File: src/rtl/seq_det_pkg.sv
// Shared constants and width helpers for the parametrised sequence detector.
package seq_det_pkg;

    localparam logic [4:0] DEF_PATTERN = 5'b11011;

    function automatic int clog2(input int v);
        int r;
        r = 0;
        for (int i = 0; i < 31; i++) begin
            if ((1 << i) < v) r = i + 1;
        end
        return r;
    endfunction

    // present_state must represent 0..pat_w inclusive
    function automatic int st_width(input int pat_w);
        return clog2(pat_w + 1);
    endfunction

endpackage

File: src/rtl/seq_prefix_len.sv
// Longest pattern prefix that matches the newest history bits.
module seq_prefix_len
    import seq_det_pkg::*;
#(
    parameter int PAT_W = 5,
    parameter int ST_W  = st_width(PAT_W)
) (
    input  logic [PAT_W-1:0] hist,
    input  logic [PAT_W-1:0] pat_reg,
    input  logic [ST_W-1:0]  fill,
    output logic [ST_W-1:0]  present_state
);

    logic [PAT_W:1] hit;

    for (genvar k = 1; k <= PAT_W; k++) begin : g_len
        assign hit[k] = (fill >= ST_W'(k)) &&
                        (hist[k-1:0] == pat_reg[PAT_W-1:PAT_W-k]);
    end

    // later iterations override, so the longest hit wins
    always_comb begin
        present_state = '0;
        for (int k = 1; k <= PAT_W; k++) begin
            if (hit[k]) present_state = ST_W'(k);
        end
    end

endmodule

File: src/rtl/seq_detector_param.sv
// Serial bit-sequence detector with reloadable pattern and saturating match count.
module seq_detector_param
    import seq_det_pkg::*;
#(
    parameter int               PAT_W   = 5,
    parameter logic [PAT_W-1:0] PATTERN = PAT_W'(DEF_PATTERN),
    parameter bit               OVERLAP = 1'b1,
    parameter int               CNT_W   = 8,
    localparam int              ST_W    = st_width(PAT_W)
) (
    input  logic             clk_pulse,
    input  logic             clear_n,
    input  logic             inp_1,
    input  logic             in_valid,
    input  logic             pat_load,
    input  logic [PAT_W-1:0] pat_in,
    input  logic             count_clr,
    output logic             out,
    output logic [ST_W-1:0]  present_state,
    output logic [CNT_W-1:0] match_count
);

    logic [PAT_W-1:0] pat_q, pat_d;
    logic [PAT_W-1:0] hist_q, hist_d, hist_nx;
    logic [ST_W-1:0]  fill_q, fill_d, fill_nx;
    logic             out_q, out_d;
    logic [CNT_W-1:0] cnt_q, cnt_d;
    logic             match;

    always_comb begin
        hist_nx = {hist_q[PAT_W-2:0], inp_1};
        fill_nx = (fill_q == ST_W'(PAT_W)) ? fill_q : fill_q + ST_W'(1);
        match   = in_valid && !pat_load &&
                  (hist_nx == pat_q) && (fill_nx == ST_W'(PAT_W));
    end

    always_comb begin
        pat_d  = pat_q;
        hist_d = hist_q;
        fill_d = fill_q;
        out_d  = 1'b0;
        cnt_d  = cnt_q;
        if (pat_load) begin
            pat_d  = pat_in;
            hist_d = '0;
            fill_d = '0;
        end else if (in_valid) begin
            hist_d = hist_nx;
            fill_d = (match && !OVERLAP) ? '0 : fill_nx;
            out_d  = match;
        end
        if (count_clr) begin
            cnt_d = '0;
        end else if (match && (cnt_q != '1)) begin
            cnt_d = cnt_q + CNT_W'(1);
        end
    end

    always_ff @(posedge clk_pulse or negedge clear_n) begin
        if (!clear_n) begin
            pat_q  <= PATTERN;
            hist_q <= '0;
            fill_q <= '0;
            out_q  <= 1'b0;
            cnt_q  <= '0;
        end else begin
            pat_q  <= pat_d;
            hist_q <= hist_d;
            fill_q <= fill_d;
            out_q  <= out_d;
            cnt_q  <= cnt_d;
        end
    end

    seq_prefix_len #(
        .PAT_W(PAT_W),
        .ST_W (ST_W)
    ) u_prefix (
        .hist         (hist_q),
        .pat_reg      (pat_q),
        .fill         (fill_q),
        .present_state(present_state)
    );

    assign out         = out_q;
    assign match_count = cnt_q;

endmodule
File: config.mk
export PLATFORM = asap7
export DESIGN_NAME = seq_detector_param
export DESIGN_NICKNAME = d
export VERILOG_FILES = /design/src/rtl/seq_det_pkg.sv /design/src/rtl/seq_prefix_len.sv /design/src/rtl/seq_detector_param.sv
export SDC_FILE = /design/constraint.sdc
export NUM_CORES = 1
export LEC_CHECK = 0
export BUFFER_PORTS_ARGS = -buffer_cell BUFx2_ASAP7_75t_R
export CORE_MARGIN = 1.2
export CORE_UTILIZATION = 55
export CORNER = TC
export DETAILED_ROUTE_END_ITERATION = 8
export PLACE_DENSITY = 0.83
export SLEW_MARGIN = 10
export SYNTH_ARGS = -nofsm -noshare
export SYNTH_HDL_FRONTEND = slang
export SYNTH_SLANG_ARGS = --single-unit
File: constraint.sdc
# times in ps, capacitances in fF
create_clock -name clk_pulse -period 600 [get_ports clk_pulse]
set_input_delay 30 -clock clk_pulse [delete_from_list [all_inputs] [get_ports clk_pulse]]
set_output_delay 30 -clock clk_pulse [all_outputs]
set_load 0.5 [all_outputs]
Word level (Yosys, flattened, before mapping):

Cells that the tools add are included.

* logic and storage cells: 47
* register bits: 22
* input port bits: 11

* reduce and logical (&&, ||, !) cells: 12
* $lt $le $gt $ge: 5
* mux-type cells: 14
* eq/ne operators: 9
* $add $sub $neg: 2

Operator list (count)
* $mux 8: 2
* $mux 3: 5
* $eq 5x5->1: 2
* $mux 5: 2
* $logic_and 1x1->1: 9
* $add 8x1->8 const B: 1
* $ne 8x8->1 const B: 1
* $eq 3x3->1 const B: 2
* $ge 3x2->1 const B: 2
* $ge 3x3->1 const B: 2
* $eq 4x4->1: 1
* $mux 2: 2
* $reduce_bool 2->1: 2
* $add 3x1->3 const B: 1
* $eq 3x3->1: 1
* $ge 3x1->1 const B: 1
* $mux 1: 3
* $eq 2x2->1: 1
* $eq 1x1->1: 1
* $logic_not 1->1: 1

Depth between registers and ports, before layout:

Gate-level depths: netlist (run 1).

* depth after elaboration: 7
* depth in mapped cells: 6
* depth with buffers taken out: 5

Hierarchy:

Synthesis (run 1) repeated with hierarchy kept, for this count alone.

* cell total of the unflattened synthesis: 148
* area total of the unflattened synthesis: 20.995 um^2

By module, submodules not included
* seq_detector_param: area an instance 16.607 um^2, times used 1, cells an instance 114
* seq_prefix_len: area an instance 4.389 um^2, times used 1, cells an instance 34

Least setup slack after synthesis (run 1):

OpenSTA, ideal clock, no wires.

* path type: register to register
* start: register pat_q[3]
* end: register cnt_q[3] (netlist: match_count[3])
* setup slack: 308.1 ps
* stages on the path, launching flop included: 6
* required time: 580.0 ps
* arrival: 272.0 ps
* library setup time: 20.0 ps
* buffers on the path: 0
* cell sequence: DFFASRHQNx1 XNOR2x2 AND5x1 AND5x1 AO21x1 OA211x2

* cells in the longest elaborated chain, start to end: 5

RTL lines
* start: declaration: line seq_detector_param.sv:23 `logic [PAT_W-1:0] pat_q, pat_d;`
* start signal: assignment: line seq_detector_param.sv:67 `pat_q <= pat_d;`
* $eq 5x5->1: line seq_detector_param.sv:34 `(hist_nx == pat_q) && (fill_nx == ST_W'(PAT_W));`
* $logic_and 1x1->1: line seq_detector_param.sv:33 `match = in_valid && !pat_load &&`
* $logic_and 1x1->1: line seq_detector_param.sv:34
* $logic_and 1x1->1: line seq_detector_param.sv:54 `end else if (match && (cnt_q != '1)) begin`
* $reduce_bool 2->1 (no line)
* end signal: assignment: line seq_detector_param.sv:71 `cnt_q <= cnt_d;`
* end: declaration: line seq_detector_param.sv:27 `logic [CNT_W-1:0] cnt_q, cnt_d;`

No other way between the ends.
A chain may end at the register's enable or synchronous reset.

Final worst setup path (run 1):

* start: register pat_q[4]
* end: output present_state[1]

* cells in the longest elaborated chain, start to end: 6

RTL lines
* $eq 2x2->1: line seq_prefix_len.sv:18 `(hist[k-1:0] == pat_reg[PAT_W-1:PAT_W-k]);`
* $logic_and 1x1->1: line seq_prefix_len.sv:17 `assign hit[k] = (fill >= ST_W'(k)) &&`
* $mux 2 (2 in series): line seq_prefix_len.sv:25 `if (hit[k]) present_state = ST_W'(k);`
* $mux 3: line seq_prefix_len.sv:25
* $mux 3 *: line seq_prefix_len.sv:25
* end: declaration: line seq_detector_param.sv:19 `output logic [ST_W-1:0] present_state,`

Mark *: on every way between the ends. The rest lies on a longest branch, timed or not.

==> results.json, run 1 <==
{
  "seqPwrFrac_pct": 42.6,
  "syn-cell-area_um2": 19.9,
  "post_drt_wl_per_cell_um": 1.60,
  "fraction_of_the_mapped_netlist_area_in_compound_gates_pct": 14.9,
  "ys_async_sr_fraction_pct": 100,
  "dp.final_hpwl_um": 289,
  "achievable-frequency_mhz": 2930,
  "synth_comb_area_leader": "simple AND/OR/NAND/NOR gates",
  "final_cycle_utilization_of_the_critical_path_pct": 56.9,
  "grt_remaining_overflow": 0,
  "vdd.ir_drop.worst_mv": 1.01,
  "tritoncts_num_sinks": 22,
  "m3_usage_pct": 13.6,
  "num_antenna_cells": 0,
  "cts_buffers": 3,
  "min-delay-path-class": "input pin to async pin",
  "max_slew_headroom_pct": 67.3,
  "final_common_cell": "BUFx2_ASAP7_75t_R",
  "detail_route.iter0.violations": 17,
  "synth-xor-area-share_pct": 16.3,
  "grt_use_total_pct": 6.63,
  "ios": 23,
  "htree_num_levels": 1,
  "final_max_slew_viol_count": 0,
  "synth-warning-count": 1,
  "number_of_violations_of_the_max_capacitance_limit": 0,
  "switching_share_pct": 33.2,
  "sequential_element_share_of_the_synthesized_area_pct": 41.9,
  "synth-main-ff-cell": "DFFASRHQNx1_ASAP7_75t_R",
  "power.share.combinational_pct": 26.5,
  "post_syn_instances": 135,
  "power_density_nw_per_um2": 3190,
  "floorplan_die_area_um2": 70.8,
  "timing_hold_violations_final": 0,
  "p_leak_nw": 16.5,
  "finalSetupViolCount": 0,
  "layout_filler_cell_count": 159,
  "grtUsagem4_pct": 1.85,
  "antenna_left": 0,
  "first_pass_iters": 2,
  "timing.critical_path.required_ps": 570,
  "final_weighted_congestion_in_routability_driven_placement": 0.520,
  "ctsHoldBuffers": 7,
  "floorplan.initialDensity_pct": 59.1,
  "dieHeight_um": 8.42,
  "port_buffers": 22,
  "grt_pass1_vias": 1314,
  "share_clk_of_total_power_pct": 30.9,
  "grt-busiest-layer": "M2",
  "grt_start_max_net_pins": 23,
  "crit_arrival_ps": 311,
  "synth_simple_gate_area_share_pct": 20.9,
  "postCtsSetupRepairBufs": 0,
  "setup_total_negative_slack_ps": 0,
  "finalWorstPathRequiredPeriod_ps": 341,
  "worstSkewPairLatency_ps": 48,
  "num_vias": 1417,
  "synth.distinct_cells": 27,
  "internal_power_mw": 0.0517,
  "core_area_um2": 33.7,
  "net-switching-power_mw": 0.0257,
  "rsz0062_at_grt": "false",
  "drc_errors": 0,
  "ys_ff_latch": 22,
  "critPathLaunchType": "register",
  "drt-total-wl_um": 364,
  "grt_first_pass_wirelength_um": 598,
  "run_status": "completed",
  "worst_clock_skew_ps": 3.72,
  "worstSetupPathType": "register to primary output",
  "floorplan.rows": 21,
  "global_routing_usage_on_m2_pct": 14.8,
  "clockRootBuffer": "BUFx2_ASAP7_75t_R",
  "max-clock-path-buffers": 2,
  "tritoncts": "built",
  "synthAdderAreaFrac_pct": 0,
  "layout_common_cells": "32 x BUFx2_ASAP7_75t_R, 22 x DFFASRHQNx1_ASAP7_75t_R, 22 x TIEHIx1_ASAP7_75t_R, 18 x INVx1_ASAP7_75t_R, 11 x AO21x1_ASAP7_75t_R",
  "cts.repair.resized": 0,
  "post_drt_via_cell_ratio": 6.24,
  "share_of_the_core_filled_with_cells_pct": 72.0,
  "post_route_cells_drive_above_1_share_pct": 38.9,
  "timing_worst_slew_pin_value_ps": 105,
  "final_nets": 197,
  "endpoint_kind": "primary output",
  "cts.clk_slew.worst_paths_ps": 38,
  "area.growth.synth_to_final_pct": 21.7,
  "syn-mean-instance-area_um2": 0.148,
  "cp_max_fo": 6,
  "floorplan.die.width_um": 8.42
}
power by group through the flow:
| stage | registers [mW] | clock network (mW) | logic [mW] |
|---|---|---|---|
| 2_1_floorplan | 0.0328 | 0 | 0.0171 |
| 4_1_cts | 0.0330 | 0.0237 | 0.0204 |
| 5_1_grt | 0.0332 | 0.0253 | 0.0215 |
| 3_5_place_dp | 0.0340 | 0 | 0.0195 |
| 3_3_place_gp | 0.0339 | 0 | 0.0191 |
| 6_report | 0.0330 | 0.0239 | 0.0205 |
metal layers:
layer  wire, µm  vias to the layer above  part of all wire, %
M1            -                      533                    -
M2          132                      766                   36
M5           13                        0                  3.6
M6            0                        0                    0
M4           38                       15                   10
M3          179                      103                   49
M7            0                        -                    0
Yosys cell counts (5+ instances only):
library cell              n  area (µm²)
NOR2x1_ASAP7_75t_R        6       0.525
NAND2x1_ASAP7_75t_R       8       0.700
AND4x1_ASAP7_75t_R        5       0.510
DFFASRHQNx1_ASAP7_75t_R  22        8.34
OA211x2_ASAP7_75t_R       9        1.05
INVx1_ASAP7_75t_R        18       0.787
AND2x2_ASAP7_75t_R        5       0.437
AO21x1_ASAP7_75t_R       11       0.962
XNOR2x2_ASAP7_75t_R      10        1.60
XOR2x2_ASAP7_75t_R        8        1.28
state kept, by name (all words and copies together) (netlist names):
register     count
out              1
pat_q            5
fill_q           3
hist_q           5
match_count      8
kinds of logic after synthesis:
logic type             after synthesis
other                                1
AO/OA/AOI/OAI                       27
AND/OR/NAND/NOR                     42
flip-flops                          22
XOR/XNOR                            20
buffers and inverters               23
worst paths after layout:
| path | from | endpoint | slack [ps] | depth (start not counted) |
|---|---|---|---|---|
| max | pat_q[4] | present_state[1] | 259 | 5 |
| min | clear_n | match_count[4] | 0.9 | 2 |
| max reg2reg | hist_q[0] | match_count[3] | 282 | 5 |
| min reg2reg | match_count[7] | match_count[7] | 76 | 2 |
| max in group asynchronous | clear_n | pat_q[3] | 538 | 2 |
| min in group clk_pulse | count_clr | match_count[1] | 1 | 3 |
layout make-up:
type	count	area, µm²	share of cell area [%]
Clock buffer	4	0.394	1.62
Inverter	19	0.846	3.49
Multi-Input combinational cell	89	10.4	42.8
Sequential cell	22	8.34	34.4
Tap cell	42	1.22	5.05
Tie cell	22	0.962	3.97
Timing Repair Buffer	29	2.11	8.72
metrics by stage:
| stage | setup slack (ps) | area [µm²] | instances | hold WS (ps) | power [mW] |
|---|---|---|---|---|---|
| after floorplan | 308 | 20.8 | 156 | 3.33 | 0.0499 |
| after global placement | 293 | 23.3 | 216 | 47.0 | 0.0530 |
| after detailed placement | 286 | 23.3 | 216 | 45.6 | 0.0535 |
| after CTS | 259 | 24.2 | 227 | 1.83 | 0.0771 |
| after global routing | 247 | 24.2 | 227 | 0.320 | 0.0800 |
| final | 259 | 24.2 | 227 | 0.936 | 0.0773 |
worst max-delay path, cell delays in order (launching register included):
cell and delay (ps):
DFFASRHQNx1_ASAP7_75t_R 93, XOR2x2_ASAP7_75t_R 38, OR4x1_ASAP7_75t_R 37, OR3x1_ASAP7_75t_R 37, OA211x2_ASAP7_75t_R 39, BUFx2_ASAP7_75t_R 20
No activity file was read; power rests on OpenSTA's default activity.
==> run 2, diff against run 1 <==
- ABC_AREA: default -> 1
- CORE_UTILIZATION: 55 -> 53
- PLACE_DENSITY: 0.83 -> 0.82
- clock period: 600 -> 300 ps (I/O delays scaled with it)
==> run 2 against run 1 <==
  * First-iteration DRC count fell by 24%
  * Flip-flop and latch count did not move
  * Die area rose by 20%
  * Highest routed layer unchanged
  * Largest power group unchanged
==> results.json, run 2 <==
{
  "run_status": "completed",
  "grt_remaining_overflow": 0,
  "core_area_um2": 43.7,
  "vdd.ir_drop.worst_mv": 1.68,
  "final_max_slew_viol_count": 0,
  "worstSkewPairLatency_ps": 48,
  "min-delay-path-class": "input pin to async pin",
  "post_drt_via_cell_ratio": 5.47,
  "tritoncts": "built",
  "first_pass_iters": 4,
  "slowest_cp_cell": "DFFASRHQNx1_ASAP7_75t_R",
  "timing.critical_path.required_ps": 285,
  "htree_num_levels": 1,
  "floorplan.initialDensity_pct": 56.1,
  "critical-path-top-delay-family": "flip-flops",
  "routedLengthm2_um": 160,
  "grt_start_max_net_pins": 19,
  "setup.reg_to_reg.worst_slack_ps": 27,
  "timing_worst_slew_pin_value_ps": 81.3,
  "worst_clock_skew_ps": 4.04,
  "ys_ff_latch": 22,
  "cp_max_fo": 5,
  "endpoint_kind": "primary output",
  "dominant_cell_type_by_area_after_synthesis": "DFFASRHQNx1_ASAP7_75t_R",
  "drc_errors": 0,
  "sequential_element_share_of_the_synthesized_area_pct": 34.0,
  "placedInstanceArea_um2": 27.9,
  "layout_filler_cell_count": 219,
  "post_drt_wl_per_cell_um": 1.38,
  "number_of_flip_flops_under_the_largest_register_name": 8,
  "routed-wl-m3_um": 206,
  "critical_path.n_buffers_inverters": 2,
  "syn-mean-instance-area_um2": 0.144,
  "worstSetupPathType": "register to primary output",
  "antenna_left": 0,
  "tritoncts_num_sinks": 22,
  "final_cycle_utilization_of_the_critical_path_pct": 98.1,
  "drt-total-wl_um": 409,
  "port_buffers": 22,
  "cts_buffers": 3,
  "finalWorstPathRequiredPeriod_ps": 294,
  "floorplan.die.width_um": 9.20,
  "dieHeight_um": 9.20,
  "final_design_area_no_fill_um2": 31.2,
  "final_nets": 260,
  "floorplan.rows": 24,
  "floorplan_die_area_um2": 84.7,
  "netlist_top_cells_area": "DFFASRHQNx1_ASAP7_75t_R 34%, NOR2x1_ASAP7_75t_R 7.5%, XNOR2x2_ASAP7_75t_R 6.5%",
  "timing_hold_violations_final": 0,
  "synth-main-ff-cell": "DFFASRHQNx1_ASAP7_75t_R",
  "number_of_violations_of_the_max_capacitance_limit": 0,
  "grt_first_pass_wirelength_um": 657,
  "m4RoutedLength_um": 30,
  "rsz0062_at_grt": "true",
  "ys_async_sr_fraction_pct": 100,
  "maximum_single_stage_delay_on_the_critical_path_ps": 87,
  "final_weighted_congestion_in_routability_driven_placement": 0.491,
  "timing.critical_path.cells": "BUFx3 -> XNOR2x2 -> AND4x1 -> AOI21x1 -> OAI21x1 -> BUFx3",
  "num_vias": 1619,
  "power_density_nw_per_um2": 5630,
  "cts.clk_slew.worst_paths_ps": 38,
  "post_syn_instances": 170,
  "max_slew_headroom_pct": 74.6,
  "yosys.area.top_type_share_pct": 34.0,
  "synth-warning-count": 1,
  "area.growth.synth_to_final_pct": 27.3,
  "netlist_top_cells_count": "23 x INVx1_ASAP7_75t_R, 22 x DFFASRHQNx1_ASAP7_75t_R, 21 x NOR2x1_ASAP7_75t_R",
  "yosysMostFrequentCell": "INVx1_ASAP7_75t_R",
  "worst_path_most_repeated_cell": "BUFx3_ASAP7_75t_R",
  "final_common_cell": "BUFx2_ASAP7_75t_R",
  "grt_use_total_pct": 5.87,
  "post_route_cells_drive_above_1_share_pct": 42.7,
  "setup_total_negative_slack_ps": 0,
  "routed.top_layer": "M5",
  "syn-cell-area_um2": 24.5,
  "max-clock-path-buffers": 2,
  "finalSetupViolCount": 0,
  "ios": 23,
  "clockRootBuffer": "BUFx2_ASAP7_75t_R",
  "num_antenna_cells": 0,
  "detail_route.iter0.violations": 13,
  "share_of_the_core_filled_with_cells_pct": 71.4,
  "layout_common_cells": "41 x BUFx2_ASAP7_75t_R, 22 x INVx1_ASAP7_75t_R, 22 x DFFASRHQNx1_ASAP7_75t_R, 22 x TIEHIx1_ASAP7_75t_R",
  "p_leak_nw": 22.7,
  "grt_pass1_vias": 1473,
  "achievable-frequency_mhz": 3400,
  "critPathLaunchType": "register",
  "dp.final_hpwl_um": 290,
  "synth.distinct_cells": 26,
  "crit_arrival_ps": 279
}
==> run 2: final timing paths <==
path	startpoint	end	cells after the start
setup / recovery	hist_q[0]	present_state[0]	6
min in group clk_pulse	count_clr	match_count[2]	3
max in group asynchronous	clear_n	out	5
setup reg to reg	hist_q[2]	match_count[1]	9
hold / removal	clear_n	pat_q[0]	4
hold reg to reg	hist_q[4]	hist_q[4]	2
==> run 2: metrics by stage <==
stage / std cells / power [mW] / setup slack, ps / hold WS [ps]
floorplan: 191 / 0.111 / 51.4 / -11.7
global placement: 257 / 0.118 / 38.7 / 34.0
detailed placement: 257 / 0.119 / 34.8 / 34.8
CTS: 288 / 0.173 / 1.02 / 0.327
global route: 296 / 0.182 / -6.87 / 1.07
finish: 296 / 0.176 / 5.61 / 2.11
==> run 2: logic make-up after synthesis <==
family	synth area share, %
XOR/XNOR	15.2
buffers and inverters	7.37
AND/OR/NAND/NOR	28.2
flip-flops	34.0
AO/OA/AOI/OAI	15.0
other	0.178
==> run 2: where the power goes <==
part | leakage, nW | internal, mW | total, mW | switching (mW)
Clock | 0.443 | 0.0215 | 0.0485 | 0.0270
Combinational | 19.0 | 0.0329 | 0.0619 | 0.0289
Sequential | 3.34 | 0.0589 | 0.0653 | 0.00640
Total | 22.7 | 0.113 | 0.176 | 0.0623
==> run 2: layout make-up <==
type	instances	area (µm²)	area share, %
Multi-Input combinational cell	117	14.3	46.0
Sequential cell	22	8.34	26.7
Timing Repair Buffer	60	4.75	15.2
Tap cell	48	1.40	4.48
Inverter	23	1.02	3.27
Tie cell	22	0.962	3.08
Clock buffer	4	0.394	1.26
==> run 2: worst min-delay path: stages <==
cell and delay (ps):
BUFx2_ASAP7_75t_R 13, BUFx2_ASAP7_75t_R 15, BUFx2_ASAP7_75t_R 16, BUFx2_ASAP7_75t_R 24
==> run 2: timing repair <==
item | in CTS | in global routing
pin swaps | 0 | 8
hold buffers | 17 | 1
setup endpoints to repair | 3 | 3
setup buffers | 10 | 7
resized for setup | 0 | 4
endpoints found under the hold margin | 32 | 3
==> run 2: per-layer routing <==
| metal | GRT usage [%] | vias up |
|---|---|---|
| M2 | 13.5 | 873 |
| M5 | 1.72 | 0 |
| M4 | 1.42 | 15 |
| M1 | - | 661 |
| M7 | 0 | - |
| M6 | 0 | 0 |
| M3 | 11.8 | 70 |
==> run 3, diff against run 2 <==
- MAX_ROUTING_LAYER: default -> M5
==> run 3 against run 2 <==
  * Hold slack improved by 0.54 ps
  * Clock power down 16%
  * Sequential share of layout area shrank 0.50 points
  * Via count increased by 5.7%
  * Clock skew rose by 0.41 ps
  * Register-to-register slack got worse by 10 ps
==> results.json, run 3 (same netlist as run 2, synthesis figures left out) <==
{
  "min_path_cells": 3,
  "layout_common_cells": "48 x BUFx2_ASAP7_75t_R, 25 x BUFx3_ASAP7_75t_R, 23 x INVx1_ASAP7_75t_R, 22 x DFFASRHQNx1_ASAP7_75t_R, 22 x TIEHIx1_ASAP7_75t_R",
  "final_weighted_congestion_in_routability_driven_placement": 0.499,
  "timing_hold_violations_final": 0,
  "setup.reg_to_reg.worst_slack_ps": 17,
  "post_drt_wl_per_cell_um": 1.43,
  "clockRootBuffer": "BUFx2_ASAP7_75t_R",
  "internal_power_mw": 0.105,
  "post_route_cells_drive_above_1_share_pct": 44.6,
  "run_status": "completed",
  "htree_num_levels": 1,
  "dp.final_hpwl_um": 300,
  "final_max_slew_viol_count": 0,
  "final_common_cell": "BUFx2_ASAP7_75t_R",
  "ios": 23,
  "floorplan.initialDensity_pct": 56.1,
  "finalWorstPathRequiredPeriod_ps": 298,
  "drc_errors": 0,
  "critPathLaunchType": "register",
  "grt_remaining_overflow": 0,
  "port_buffers": 22,
  "dieHeight_um": 9.20,
  "worstSkewPairLatency_ps": 49,
  "power.share.combinational_pct": 37.7,
  "grt_use_total_pct": 8.72,
  "antenna_left": 0,
  "num_vias": 1711,
  "cts.clk_slew.worst_paths_ps": 41,
  "floorplan.die.width_um": 9.20,
  "p_leak_nw": 23.5,
  "worst-r2r-cell-count": 9,
  "timing.critical_path.required_ps": 285,
  "area.growth.synth_to_final_pct": 29.7,
  "first_pass_iters": 3,
  "cp_max_fo": 5,
  "number_of_violations_of_the_max_capacitance_limit": 0,
  "placedInstanceArea_um2": 27.9,
  "final_cycle_utilization_of_the_critical_path_pct": 99.4,
  "achievable-frequency_mhz": 3350,
  "grt_pass1_vias": 1641,
  "max-clock-path-buffers": 2,
  "worstSetupPathType": "register to primary output",
  "floorplan.rows": 24,
  "core_area_um2": 43.7,
  "number_of_flip_flops_under_the_largest_register_name": 8,
  "max_slew_headroom_pct": 74.4,
  "power_density_nw_per_um2": 5330,
  "tritoncts_num_sinks": 22,
  "share_clk_of_total_power_pct": 23.9,
  "grt_first_pass_wirelength_um": 744,
  "num_antenna_cells": 0,
  "min-delay-path-class": "input pin to register",
  "worstReg2RegEnd": "match_count[0]",
  "grt_start_max_net_pins": 19,
  "endpoint_kind": "primary output",
  "vdd.ir_drop.worst_mv": 1.99,
  "switching_share_pct": 38.1,
  "setup_crit_start": "hist_q[0]",
  "timing_worst_slew_pin_value_ps": 81.8,
  "critical_path.endpoint": "present_state[1]",
  "detail_route.iter0.violations": 13,
  "finalSetupViolCount": 0,
  "worstReg2RegStart": "hist_q[1]",
  "floorplan_die_area_um2": 84.7,
  "final_nets": 270,
  "cts_buffers": 3,
  "final_design_area_no_fill_um2": 31.8,
  "seqPwrFrac_pct": 38.4,
  "post_drt_via_cell_ratio": 5.59,
  "share_of_the_core_filled_with_cells_pct": 72.7,
  "worst_clock_skew_ps": 4.45,
  "crit_arrival_ps": 283,
  "tritoncts": "built",
  "net-switching-power_mw": 0.0646,
  "drt-total-wl_um": 439,
  "rsz0062_at_grt": "true"
}
-- run 3: cell types whose count changed in the layout (fill, tap and decap cells not counted) --
cell and delta:
INVx3_ASAP7_75t_R +1, INVx1_ASAP7_75t_R +1, INVx2_ASAP7_75t_R -1, BUFx2_ASAP7_75t_R +7, BUFx6f_ASAP7_75t_R -1, BUFx3_ASAP7_75t_R +4
BUFx8_ASAP7_75t_R -1
-- run 3: area by class of cell --
class,instances,area [µm²]
timing repair buffer,70,5.47
tap,48,1.40
clock buffer,3,0.219
clock inverter,1,0.0729
inverter,23,1.01
multi-input combinational,117,14.3
sequential,22,8.34
tie,22,0.962
fill,209,11.9
-- run 3: worst min-delay path by stage --
| stage | slack, ps | start | end |
|---|---|---|---|
| 2_1_floorplan | -12 | clear_n | pat_q[0] |
| 4_1_cts | 0.8 | count_clr | match_count[2] |
| 6_report | 3 | in_valid | fill_q[0] |
| 3_5_place_dp | 34 | clear_n | hist_q[3] |
| 3_3_place_gp | 34 | clear_n | hist_q[4] |
| 5_1_grt | 1 | count_clr | match_count[3] |
-- run 3: metrics by stage --
step	setup slack [ps]	cells	setup TNS, ps	hold WS, ps	power [mW]
3_3_place_gp	38.5	257	0	34.1	0.118
2_1_floorplan	51.4	191	0	-11.7	0.111
5_1_grt	-10.0	306	-17.2	1.37	0.176
4_1_cts	0.551	302	0	0.813	0.168
3_5_place_dp	35.7	257	0	34.3	0.119
6_report	1.83	306	0	2.65	0.170
-- run 3: critical path, cell delays in order, from the launching register on --
cell and delay (ps):
DFFASRHQNx1_ASAP7_75t_R 86, BUFx3_ASAP7_75t_R 32, XNOR2x2_ASAP7_75t_R 36, NAND3x1_ASAP7_75t_R 21, INVx1_ASAP7_75t_R 13, NOR2x1_ASAP7_75t_R 14
NOR2x1_ASAP7_75t_R 12, BUFx2_ASAP7_75t_R 19
-- run 3: timing repair --
action / 4_1_cts / 5_1_grt
pin swaps: 2 / 1
gates resized for setup: 0 / 2
hold endpoints to repair: 32 / 0
setup endpoints to repair: 3 / 3
hold buffers: 24 / 0
setup buffers: 17 / 4
gates cloned: 0 / 0
-- run 3: power groups by stage --
stage                     combinational [mW]  clock (mW)  sequential (mW)
after global placement                0.0498           0           0.0682
after global routing                  0.0672      0.0434           0.0656
final                                 0.0640      0.0405           0.0652
after detailed placement              0.0501           0           0.0685
after CTS                             0.0623      0.0403           0.0651
after floorplan                       0.0455           0           0.0659
-- run 3: layer usage --
| layer | vias to the layer above | routed length [µm] | track usage [%] |
|---|---|---|---|
| M4 | 15 | 32 | 1.46 |
| M3 | 85 | 237 | 15.2 |
| M1 | 684 | - | - |
| M2 | 927 | 158 | 14.0 |
| M6 | 0 | 0 | - |
| M5 | 0 | 11 | 1.42 |
| M7 | - | 0 | - |
